### src/rtl/press_counter.sv
// press_counter
// Counts debounced push-button presses during a round and presents the
// running total to the answer-period stage.
//
// Ports:
//   Clk100M    in  : system clock, all logic on the rising edge
//   ResetN     in  : synchronous, active-low reset
//   buttonIn   in  : raw asynchronous bouncing button level, active high
//   roundStart in  : one-cycle pulse, clears the count and starts counting
//   stopCount  in  : one-cycle pulse, freezes the count
//   userCount  out : running press total, saturates at MAX_COUNT
//   counting   out : high while presses are being accepted
//   pressPulse out : one-cycle strobe per accepted debounced rising edge
//   overflow   out : sticky, a press arrived while already at MAX_COUNT
module press_counter #(
    parameter int unsigned DEBOUNCE_CYCLES = 1000000,
    parameter int unsigned MAX_COUNT       = 99
) (
    input  logic       Clk100M,
    input  logic       ResetN,
    input  logic       buttonIn,
    input  logic       roundStart,
    input  logic       stopCount,
    output logic [6:0] userCount,
    output logic       counting,
    output logic       pressPulse,
    output logic       overflow
);

    localparam int unsigned    DB_W    = $clog2(DEBOUNCE_CYCLES + 1);
    localparam logic [DB_W-1:0] DB_LAST = DB_W'(DEBOUNCE_CYCLES - 1);
    localparam logic [6:0]      MAX_Q   = 7'(MAX_COUNT);

    typedef enum logic [1:0] {
        IDLE     = 2'd0,
        COUNTING = 2'd1,
        LOCKED   = 2'd2
    } state_e;

    logic            s1_q, s1_d;
    logic            s2_q, s2_d;
    logic            deb_q, deb_d;
    logic [DB_W-1:0] db_cnt_q, db_cnt_d;
    logic            deb_prev_q, deb_prev_d;
    logic            press_pulse_q, press_pulse_d;
    state_e          state_q, state_d;
    logic [6:0]      count_q, count_d;
    logic            overflow_q, overflow_d;
    logic            rise;

    // Synchroniser, debouncer and edge detect.
    always_comb begin
        // NOTE: every always_comb output gets a default first so no path can infer a latch.
        s1_d       = buttonIn;
        s2_d       = s1_q;
        deb_d      = deb_q;
        db_cnt_d   = '0;
        deb_prev_d = deb_q;

        // The counter only runs while the synchronised level disagrees with
        // the accepted level; any return to the accepted level restarts it.
        if (s2_q != deb_q) begin
            if (db_cnt_q == DB_LAST) begin
                deb_d    = s2_q;
                db_cnt_d = '0;
            end else begin
                db_cnt_d = db_cnt_q + DB_W'(1);
            end
        end

        rise          = deb_q & ~deb_prev_q;
        press_pulse_d = rise;
    end

    // Round FSM and press counter. Priority: roundStart, then stopCount,
    // then a press, so a coincident press is never counted.
    always_comb begin
        state_d    = state_q;
        count_d    = count_q;
        overflow_d = overflow_q;

        case (state_q)
            IDLE: begin
                if (roundStart) begin
                    state_d    = COUNTING;
                    count_d    = '0;
                    overflow_d = 1'b0;
                end
            end
            COUNTING: begin
                if (roundStart) begin
                    count_d = '0;
                end else if (stopCount) begin
                    state_d = LOCKED;
                end else if (rise) begin
                    if (count_q == MAX_Q) begin
                        overflow_d = 1'b1;
                    end else begin
                        count_d = count_q + 7'd1;
                    end
                end
            end
            LOCKED: begin
                if (roundStart) begin
                    state_d = COUNTING;
                    count_d = '0;
                end
            end
            default: state_d = IDLE;
        endcase
    end

    always_ff @(posedge Clk100M) begin
        // NOTE: state is updated with non-blocking assignments so every flop samples pre-edge values.
        if (!ResetN) begin
            s1_q          <= 1'b0;
            s2_q          <= 1'b0;
            deb_q         <= 1'b0;
            db_cnt_q      <= '0;
            deb_prev_q    <= 1'b0;
            press_pulse_q <= 1'b0;
            state_q       <= IDLE;
            count_q       <= '0;
            overflow_q    <= 1'b0;
        end else begin
            s1_q          <= s1_d;
            s2_q          <= s2_d;
            deb_q         <= deb_d;
            db_cnt_q      <= db_cnt_d;
            deb_prev_q    <= deb_prev_d;
            press_pulse_q <= press_pulse_d;
            state_q       <= state_d;
            count_q       <= count_d;
            overflow_q    <= overflow_d;
        end
    end

    assign userCount  = count_q;
    assign counting   = (state_q == COUNTING);
    assign pressPulse = press_pulse_q;
    assign overflow   = overflow_q;

endmodule

### config.mk
export PLATFORM = ihp-sg13g2
export DESIGN_NAME = press_counter
export DESIGN_NICKNAME = d
export VERILOG_FILES = /design/src/rtl/press_counter.sv
export SDC_FILE = /design/constraint.sdc
export NUM_CORES = 1
export LEC_CHECK = 0
export ABC_CLOCK_PERIOD_IN_PS = 1500
export BUFFER_PORTS_ARGS = -buffer_cell sg13g2_buf_1
export CAP_MARGIN = 20
export CORE_MARGIN = 25
export CORE_UTILIZATION = 55
export DETAILED_ROUTE_END_ITERATION = 7
export HOLD_SLACK_MARGIN = 0.12
export PLACE_DENSITY_LB_ADDON = 0.12
export RECOVER_POWER = 100
export SLEW_MARGIN = 20
export SYNTH_ARGS = -nofsm -noshare
export SYNTH_HDL_FRONTEND = slang
export SYNTH_SLANG_ARGS = --single-unit
export TNS_END_PERCENT = 50
### constraint.sdc
create_clock -name Clk100M -period 1.5 [get_ports Clk100M]
set_input_delay 0.15 -clock Clk100M [delete_from_list [all_inputs] [get_ports Clk100M]]
set_output_delay 0.15 -clock Clk100M [all_outputs]
set_load 0.1 [all_outputs]
**Word-level counts from Yosys, hierarchy flattened**

Cells that the tools add are included.

- Add/sub/neg operators: 2
- Eq/ne operators: 15
- Bitwise gates (word level): 4
- Multiply operators: 0
- Muxes and demuxes: 16
- Magnitude comparators: 0
- Div/mod/pow operators: 0
- Reductions and logical operators: 9
- Shifts and indexed selects: 0

Operators with widths:

| cell | count |
|---|---|
| 7-bit two-way mux | 5 |
| 20-bit by 1-bit adder with 20-bit output, second input constant | 1 |
| 20-bit == test, second input constant | 1 |
| 7-bit case mux with 2 select lines | 1 |
| 2-bit != test, second input constant | 4 |
| 7-bit by 1-bit adder with 7-bit output, second input constant | 1 |
| 7-bit == test, second input constant | 1 |
| 2-bit two-way mux | 3 |
| 2-bit by 1-bit != test with 1-bit output, second input constant | 3 |
| 3-bit != test, second input constant | 2 |
| 6-bit AND reduction | 1 |
| 1-bit two-way mux | 5 |
| 5-bit AND reduction | 1 |
| 2-bit case mux with 2 select lines | 1 |
| 2-bit nonzero test | 2 |
| 3-bit by 2-bit != test with 1-bit output, second input constant | 1 |
| 1-bit NOT | 3 |
| 3-bit AND reduction | 1 |
| 3-bit OR reduction | 1 |
| 2-bit by 1-bit == test with 1-bit output, second input constant | 1 |
| 2-bit == test, second input constant | 1 |
| 2-bit zero test | 1 |
| 1-bit case mux with 2 select lines | 1 |
| 2-bit AND reduction | 1 |
| other kinds (3) | 3 |

- Latch bits: 0
- Input port bits: 5
- Memory bits (read-only): 0
- Memory bits (writable): 0
- Register bits: 35
- Logic and storage cells: 55
- Memories kept: 0
- Output and inout port bits: 10

**Depth between registers and ports, before layout**

Gate-level depths: netlist of run 1.

- Depth after elaboration: 6
- Mapped depth: 7
- Gate-level depth less buffers: 5

**Least setup slack after synthesis of run 1**

No wires, ideal clock.

- Kind: register to register
- Start point: reg count_q[1], in the netlist userCount[1]
- End point: reg count_q[0], in the netlist userCount[0]
- Cell stages (with the launch flop): 6
- Library setup time: 0.131 ns
- Data required time: 1.369 ns
- Slack: 0.195 ns
- Arrival time: 1.174 ns
- Buffers on the path: 0
- Clock period less this slack: 1.305 ns
- Cells stage by stage: dfrbpq_1 > nand3b_1 > nor4_1 > nor3_1 > nand2b_1 > o21ai_1

- Longest elaborated chain between the ends: 3

Ends and longest elaborated chain:

| element | line | source |
|---|---|---|
| start: declaration | 47 | `logic [6:0] count_q, count_d;` |
| start signal: assignment | 133 | `count_q <= count_d;` |
| 7-bit == test | 96 | `if (count_q == MAX_Q) begin` |
| 3-bit != test (no line) | -- |  |
| 5-bit AND reduction (no line) | -- |  |

No other way between the ends.
A chain may end at the register's enable or synchronous reset.

**Worst setup path in the final report of run 1**

- Start point: reg db_cnt_q[0]
- End point: reg db_cnt_q[12]

- Longest elaborated chain between the ends: 2
- Elaborated cells between the ends (all ways): 3
- Those cells by class: 1 x add/sub; 1 x eq/ne; 1 x reduce/logical

Ends and longest elaborated chain:

| element | line | source |
|---|---|---|
| start: declaration | 43 | `logic [DB_W-1:0] db_cnt_q, db_cnt_d;` |
| start signal: assignment | 129 | `db_cnt_q <= db_cnt_d;` |
| parallel branches: the longest is 2 deep, another holds 20-bit by 1-bit adder with 20-bit output | -- |  |

Parallel ways; which one is timed is not known.

==> reports/qor.txt, run 1 <==
status: finished, final reports clean
CP startpoint kind: register
count leader, synth: dfrbpq_1
P per Cell Area: 467.2 nW/um2
Pins Over Slew Limit: 0
CTS tree: built
total clock sinks: 35
crit share post-route: 0.8613
CTS Buffer Depth: 2
vias in the first global route: 1321
Final HPWL DP: 3656 um
vias per cell: 5.237
Seq cells post-synth: 35
area of the multi-input gates: 1388 um2
Overall Global Routing Usage: 0.04204
layout cell share with drive strength beyond 1: 0.07782
Final Wtd Congestion: 0.5040
area grow syn2layout: 14.34%
WP data required: 1.59 ns
Synth area leaders: dfrbpq_1 52%, nor2_1 5.1%, xor2_1 4.9%, xnor2_1 4.0%, nor2_2 3.0%
crit path time final: 1.292 ns
Worst VDD drop: 2.235 mV
post-synth top area share: 0.5213
row count: 20
final hold slack: 0.1552 ns
Achievable Freq: 774.0 MHz
DIE AREA: 16210 um2
synthesized area per cell: 17.22 um2
max-fanout violation count: 0
commonest cells in the netlist: 35 x dfrbpq_1, 23 x nor2_1, 12 x inv_1, 12 x nand2_1, 11 x xor2_1
CTS buffer count: 9
DRC viols: 0
worst min path class: in -> reg
clock-pin slew on the worst setup and hold paths: 0.04 ns
Synth cell types: 30
TAP cells: 0
Clock Tree Root: buf_4
synth warn: 1
# setup viols final: 0
number of detailed-route iterations in the first pass: 4
synthesized instance count: 191
internal power: 1.509 mW
Worst-Skew Late Latency: 0.21 ns
PostCTS Resize Cnt: 0
pin count of the biggest net entering global routing: 9
critical path arrival: 1.39 ns
CP Class: reg -> reg
critical path peak fanout: 8
register area share after synthesis: 0.5213
Worst Tran Pin Value: 0.4269 ns
initial antenna violation count: 0
drt wl/cell: 18.25 um
Starting Density: 0.5666
chip height: 127.3 um
I/O Pins: 15
clk_skew: 0.002876 ns
Switching Fraction: 0.1414
first-pass GRT wire length: 7639 um
logic gate share of total power: 0.026
# nets final: 259
Clk pwr share: 0.252
core area: 5806 um2
Die W: 127.3 um
ant diodes: 0
Post-Route WL: 4690 um
part of the power in registers: 0.722
leakage dissipation: 136.1 nW
Max Cap Viol: 0
Final ANT Viol Nets: 0
NetSw: 0.2485 mW
Worst setup EP type: register
DR vias: 1346
ys flop type: dfrbpq_1
# fillers: 323
H-tree levels: 3
register area: 1715 um2
initial drt markers: 120
Slew Limit Headroom: 0.8297
GRT overflow: 0
final hold viol count: 0
RSZ-0062 raised after global routing: false
Post-Syn Area: 3290 um2
Synth area leader: dfrbpq_1
TNS Setup: 0 ns
number of port buffers: 14
==> critical path, cell delays in order, from the launching register on <==
cell	delay [ns]
dfrbpq_1	0.24
nand4_1	0.10
buf_1	0.13
nor3_2	0.16
buf_1	0.19
nand4_1	0.16
xor2_1	0.14
nor2_2	0.05
==> logic make-up (layout without fill, tap and decap cells) <==
group	count (synthesis)	count (layout)	synth area share
AND/OR/NAND/NOR	101	101	0.2852
flip-flops	35	35	0.5213
XOR/XNOR	20	20	0.08826
AO/OA/AOI/OAI	18	18	0.05289
buffers and inverters	16	48	0.05020
other	1	35	0.002206
==> path summary, 6_finish.rpt <==
path                                              from                 endpoint  slack, ns  depth (start not counted)
worst min-delay path                         stopCount  state_q[1]$_SDFFE_PN0P_       0.16                          3
worst max-delay path            db_cnt_q[0]$_SDFF_PP0_  db_cnt_q[12]$_SDFF_PP0_       0.21                          7
worst max register to register  db_cnt_q[0]$_SDFF_PP0_  db_cnt_q[12]$_SDFF_PP0_       0.21                          7
worst min register to register         s1_q$_SDFF_PN0_          s2_q$_SDFF_PN0_       0.27                          1
==> final cells by class <==
type	count	area share
inverter	12	0.01737
sequential	35	0.4559
multi-input combinational	139	0.3690
clock buffer	9	0.03473
tie	35	0.06753
timing repair buffer	22	0.04824
clock inverter	5	0.007236
==> power groups by stage <==
| stage | Combinational, mW | Sequential (mW) | Clock, mW |
|---|---|---|---|
| final | 0.0455 | 1.27 | 0.443 |
| after global routing | 0.0510 | 1.27 | 0.501 |
| after floorplan | 0.0349 | 1.28 | 0 |
| after detailed placement | 0.0406 | 1.28 | 0 |
| after global placement | 0.0401 | 1.28 | 0 |
| after CTS | 0.0424 | 1.27 | 0.464 |
==> per-layer routing <==
| layer | up-vias | global-route usage | wire length [um] |
|---|---|---|---|
| Metal5 | - | 0 | 0 |
| Metal4 | 0 | 0.002037 | 219 |
| Metal3 | 32 | 0.05958 | 1784 |
| Metal2 | 556 | 0.1132 | 2687 |
| Metal1 | 758 | - | - |
==> state kept, by name, indices dropped and copies added (netlist names) <==
| signal | count |
|---|---|
| deb_prev_q | 1 |
| s2_q | 1 |
| overflow | 1 |
| db_cnt_q | 20 |
| pressPulse | 1 |
| deb_prev_d | 1 |
| userCount | 7 |
| s1_q | 1 |
| state_q | 2 |
==> stage by stage <==
step | power, mW | std cells | worst slack [ns] | area (um2) | util
after global placement | 1.324 | 239 | 0.1949 | 3578 | 0.6163
final | 1.757 | 257 | 0.2080 | 3761 | 0.6478
after floorplan | 1.318 | 225 | 0.1955 | 3536 | -
after CTS | 1.775 | 254 | 0.09561 | 3752 | 0.6463
after detailed placement | 1.324 | 239 | 0.1024 | 3578 | 0.6163
after global routing | 1.819 | 257 | 0.08820 | 3761 | 0.6478
==> timing repair <==
action                                  4_1_cts  5_1_grt
hold buffers                                  1        1
endpoints found under the setup margin        0       13
endpoints found under the hold margin         1        1
setup buffers                                 0        2
==> cell usage in the layout (no fill, tap or decap), drive strengths merged, types with 6 or more instances in the layout <==
cell type  instances
nor2              32
o21ai              8
nand4              6
buf               29
a22oi              6
xor2              11
dfrbpq            35
inv               17
xnor2              9
nand2             12
nand3              9
nor3               7
and2              10
tiehi             35
nand2b             8
No activity file was read; power rests on OpenSTA's default activity.
==> run 2: changes to the inputs <==
- BUFFER_PORTS_ARGS: -buffer_cell sg13g2_buf_1 -> not set
- DONT_BUFFER_PORTS: not set -> 1
- GPL_ROUTABILITY_DRIVEN: not set -> 0
==> run 2 against run 1 <==
  * Sequential share of layout area hardly changed
  * Sequential power about the same
  * Routed wire length is 0.13% higher
  * Critical path depth is the same
  * Worst hold slack worse by 0.0080 ns
  * First-iteration DRC count down 47%
  * Count of clock-buffer cells in the layout did not move
  * Non-clock buffer count shrank 3
  * Total power is 0.15% lower
  * Fmax down 4.0%
  * Critical path type unchanged
  * Critical endpoint is now db_cnt_q[18]$_SDFF_PP0_
==> reports/qor.txt, run 2 (synthesis gave the netlist of run 1 again) <==
status: finished, final reports clean (unchanged)
Die W: 127.3 um (unchanged)
Starting Density: 0.5666 (unchanged)
crit path time final: 1.347 ns (was 1.292 ns)
initial antenna violation count: 0 (unchanged)
DIE AREA: 16210 um2 (unchanged)
Worst setup EP type: register (unchanged)
CP Class: reg -> reg (unchanged)
clk_skew: 0.002637 ns (was 0.002876 ns)
initial drt markers: 64 (was 120)
area grow syn2layout: 14.29% (was 14.34%)
pin count of the biggest net entering global routing: 9 (unchanged)
Worst Tran Pin Value: 0.4922 ns (was 0.4269 ns)
Non-Filler Cell Area, Final: 3759 um2 (was 3761 um2)
Final ANT Viol Nets: 0 (unchanged)
wl on Metal2: 2674 um (was 2687 um)
Overall Global Routing Usage: 0.04471 (was 0.04204)
Achievable Freq: 742.7 MHz (was 774.0 MHz)
P per Cell Area: 466.8 nW/um2 (was 467.2 nW/um2)
Min-Delay Startpoint: ResetN (was stopCount)
most frequent cells in the layout: 35 x dfrbpq_1, 35 x tiehi, 29 x nor2_1 (was 35 x dfrbpq_1, 35 x tiehi, 27 x nor2_1)
Slew Limit Headroom: 0.8037 (was 0.8297)
largest reg by FF count: db_cnt_q (unchanged)
layout cell share with drive strength beyond 1: 0.07087 (was 0.07782)
Max Cap Viol: 0 (unchanged)
# fillers: 288 (was 323)
total clock sinks: 35 (unchanged)
number of detailed-route iterations in the first pass: 4 (unchanged)
r2r endpoint: db_cnt_q[18]$_SDFF_PP0_ (was db_cnt_q[12]$_SDFF_PP0_)
RSZ-0062 raised after global routing: false (unchanged)
clock-pin slew on the worst setup and hold paths: 0.04 ns (about the same)
WP data required: 1.59 ns (about the same)
area of the multi-input gates: 1381 um2 (was 1388 um2)
vias in the first global route: 1330 (was 1321)
Critical-path top delay cell: dfrbpq_1 (unchanged)
CP startpoint kind: register (unchanged)
critical path peak fanout: 6 (was 8)
DR vias: 1378 (was 1346)
ant diodes: 0 (unchanged)
instance area after placement: 3534 um2 (was 3578 um2)
Hold Path End: userCount[5]$_SDFFE_PN0P_ (was state_q[1]$_SDFFE_PN0P_)
H-tree levels: 3 (unchanged)
number of port buffers: 0 (was 14)
row count: 20 (unchanged)
CTS buffer count: 9 (unchanged)
R2R cell count: 7 (unchanged)
CP peak stage delay: 0.22 ns (was 0.24 ns)
fin cells: 254 (was 257)
placed cells: 234 (was 239)
reg2reg start: db_cnt_q[1]$_SDFF_PP0_ (was db_cnt_q[0]$_SDFF_PP0_)
DRC viols: 0 (unchanged)
CTS Buffer Depth: 2 (unchanged)
crit path cell chain: nand4_1, buf_1, nor3_2, buf_1, nand4_1, xor2_1, nor2_1 (was nand4_1, buf_1, nor3_2, buf_1, nand4_1, xor2_1, nor2_2)
Pins Over Slew Limit: 0 (unchanged)
chip height: 127.3 um (unchanged)
# setup viols final: 0 (unchanged)
Hold Path Depth: 2 (was 3)
final hold viol count: 0 (unchanged)
Worst Path Buf+Inv: 2 (unchanged)
drt wl/cell: 18.49 um (was 18.25 um)
Final HPWL DP: 3634 um (was 3656 um)
DR WL Metal3: 1877 um (was 1784 um)
critical path arrival: 1.44 ns (was 1.39 ns)
first-pass GRT wire length: 7905 um (was 7639 um)
crit share post-route: 0.8977 (was 0.8613)
Worst VDD drop: 1.788 mV (was 2.235 mV)
TNS Setup: 0 ns (unchanged)
I/O Pins: 15 (unchanged)
leakage dissipation: 143.2 nW (was 136.1 nW)
CP delay by family, top: simple AND/OR/NAND/NOR gates (unchanged)
Largest register FFs: 20 (unchanged)
total power: 1.755 mW (was 1.757 mW)
worst min path class: in -> reg (unchanged)
vias per cell: 5.425 (was 5.237)
# nets final: 256 (was 259)
CTS tree: built (unchanged)
Post-Route WL: 4696 um (was 4690 um)
register area: 1715 um2 (unchanged)
max-fanout violation count: 0 (unchanged)
core area: 5806 um2 (unchanged)
Worst-Skew Late Latency: 0.22 ns (was 0.21 ns)
Clock Tree Root: buf_4 (unchanged)
post-route core utilization: 0.6475 (was 0.6478)
WL Metal4: 144 um (was 219 um)
TAP cells: 0 (unchanged)
reg2reg setup slack: 0.15 ns (was 0.21 ns)
GRT overflow: 0 (unchanged)
[run 2: per-layer routing]
layer / GRT usage / vias up / share of wire
Metal5: 0 / - / 0
Metal4: 0 / 0 / 0.031
Metal3: 0.06695 / 34 / 0.40
Metal2: 0.1178 / 593 / 0.57
Metal1: - / 751 / -
[run 2: layout make-up]
type | count | area share
flip-flops and latches | 35 | 0.4561
multi-input cells | 139 | 0.3673
tie cells | 35 | 0.06757
repair buffers | 19 | 0.04971
clock buffers | 9 | 0.03475
inverters | 12 | 0.01737
clock inverters | 5 | 0.007239
[run 2: power by group]
group          total, mW  internal, mW  switching (mW)
Clock              0.440         0.229           0.210
Sequential          1.27          1.27         0.00302
Combinational     0.0460        0.0154          0.0306
[run 2: how the worst max path moves through the flow]
| stage | slack (ns) | from | depth (start not counted) | end |
|---|---|---|---|---|
| final | 0.15 | db_cnt_q[1]$_SDFF_PP0_ | 7 | db_cnt_q[18]$_SDFF_PP0_ |
| after global routing | 0.02 | db_cnt_q[0]$_SDFF_PP0_ | 7 | db_cnt_q[18]$_SDFF_PP0_ |
| after CTS | 0.09 | db_cnt_q[0]$_SDFF_PP0_ | 6 | db_cnt_q[11]$_SDFF_PP0_ |
| after detailed placement | 0.10 | db_cnt_q[0]$_SDFF_PP0_ | 6 | db_cnt_q[11]$_SDFF_PP0_ |
| after global placement | 0.22 | db_cnt_q[0]$_SDFF_PP0_ | 6 | db_cnt_q[18]$_SDFF_PP0_ |
| after floorplan | 0.20 | userCount[1]$_SDFFE_PN0P_ | 5 | userCount[0]$_SDFFE_PN0P_ |
[run 2: repair_timing]
action                     4_1_cts  5_1_grt
hold endpoints to repair        11        0
resized for setup                0        0
setup buffers                    0        1
setup endpoints to repair        0       14
hold buffers                     5        0
[run 2: worst register-to-register path, delay by kind of cell, from the launching register on]
kind,cells,stage delay (ns)
flip-flops,1,0.22
buffers and inverters,2,0.30
XOR/XNOR,1,0.13
AND/OR/NAND/NOR,4,0.59
[run 2: through the flow]
stage	setup slack, ns	hold slack (ns)
floorplan	0.1955	0.2087
global placement	0.2161	0.2139
detailed placement	0.1041	0.2159
CTS	0.08698	0.1412
global route	0.02391	0.1281
finish	0.1535	0.1471
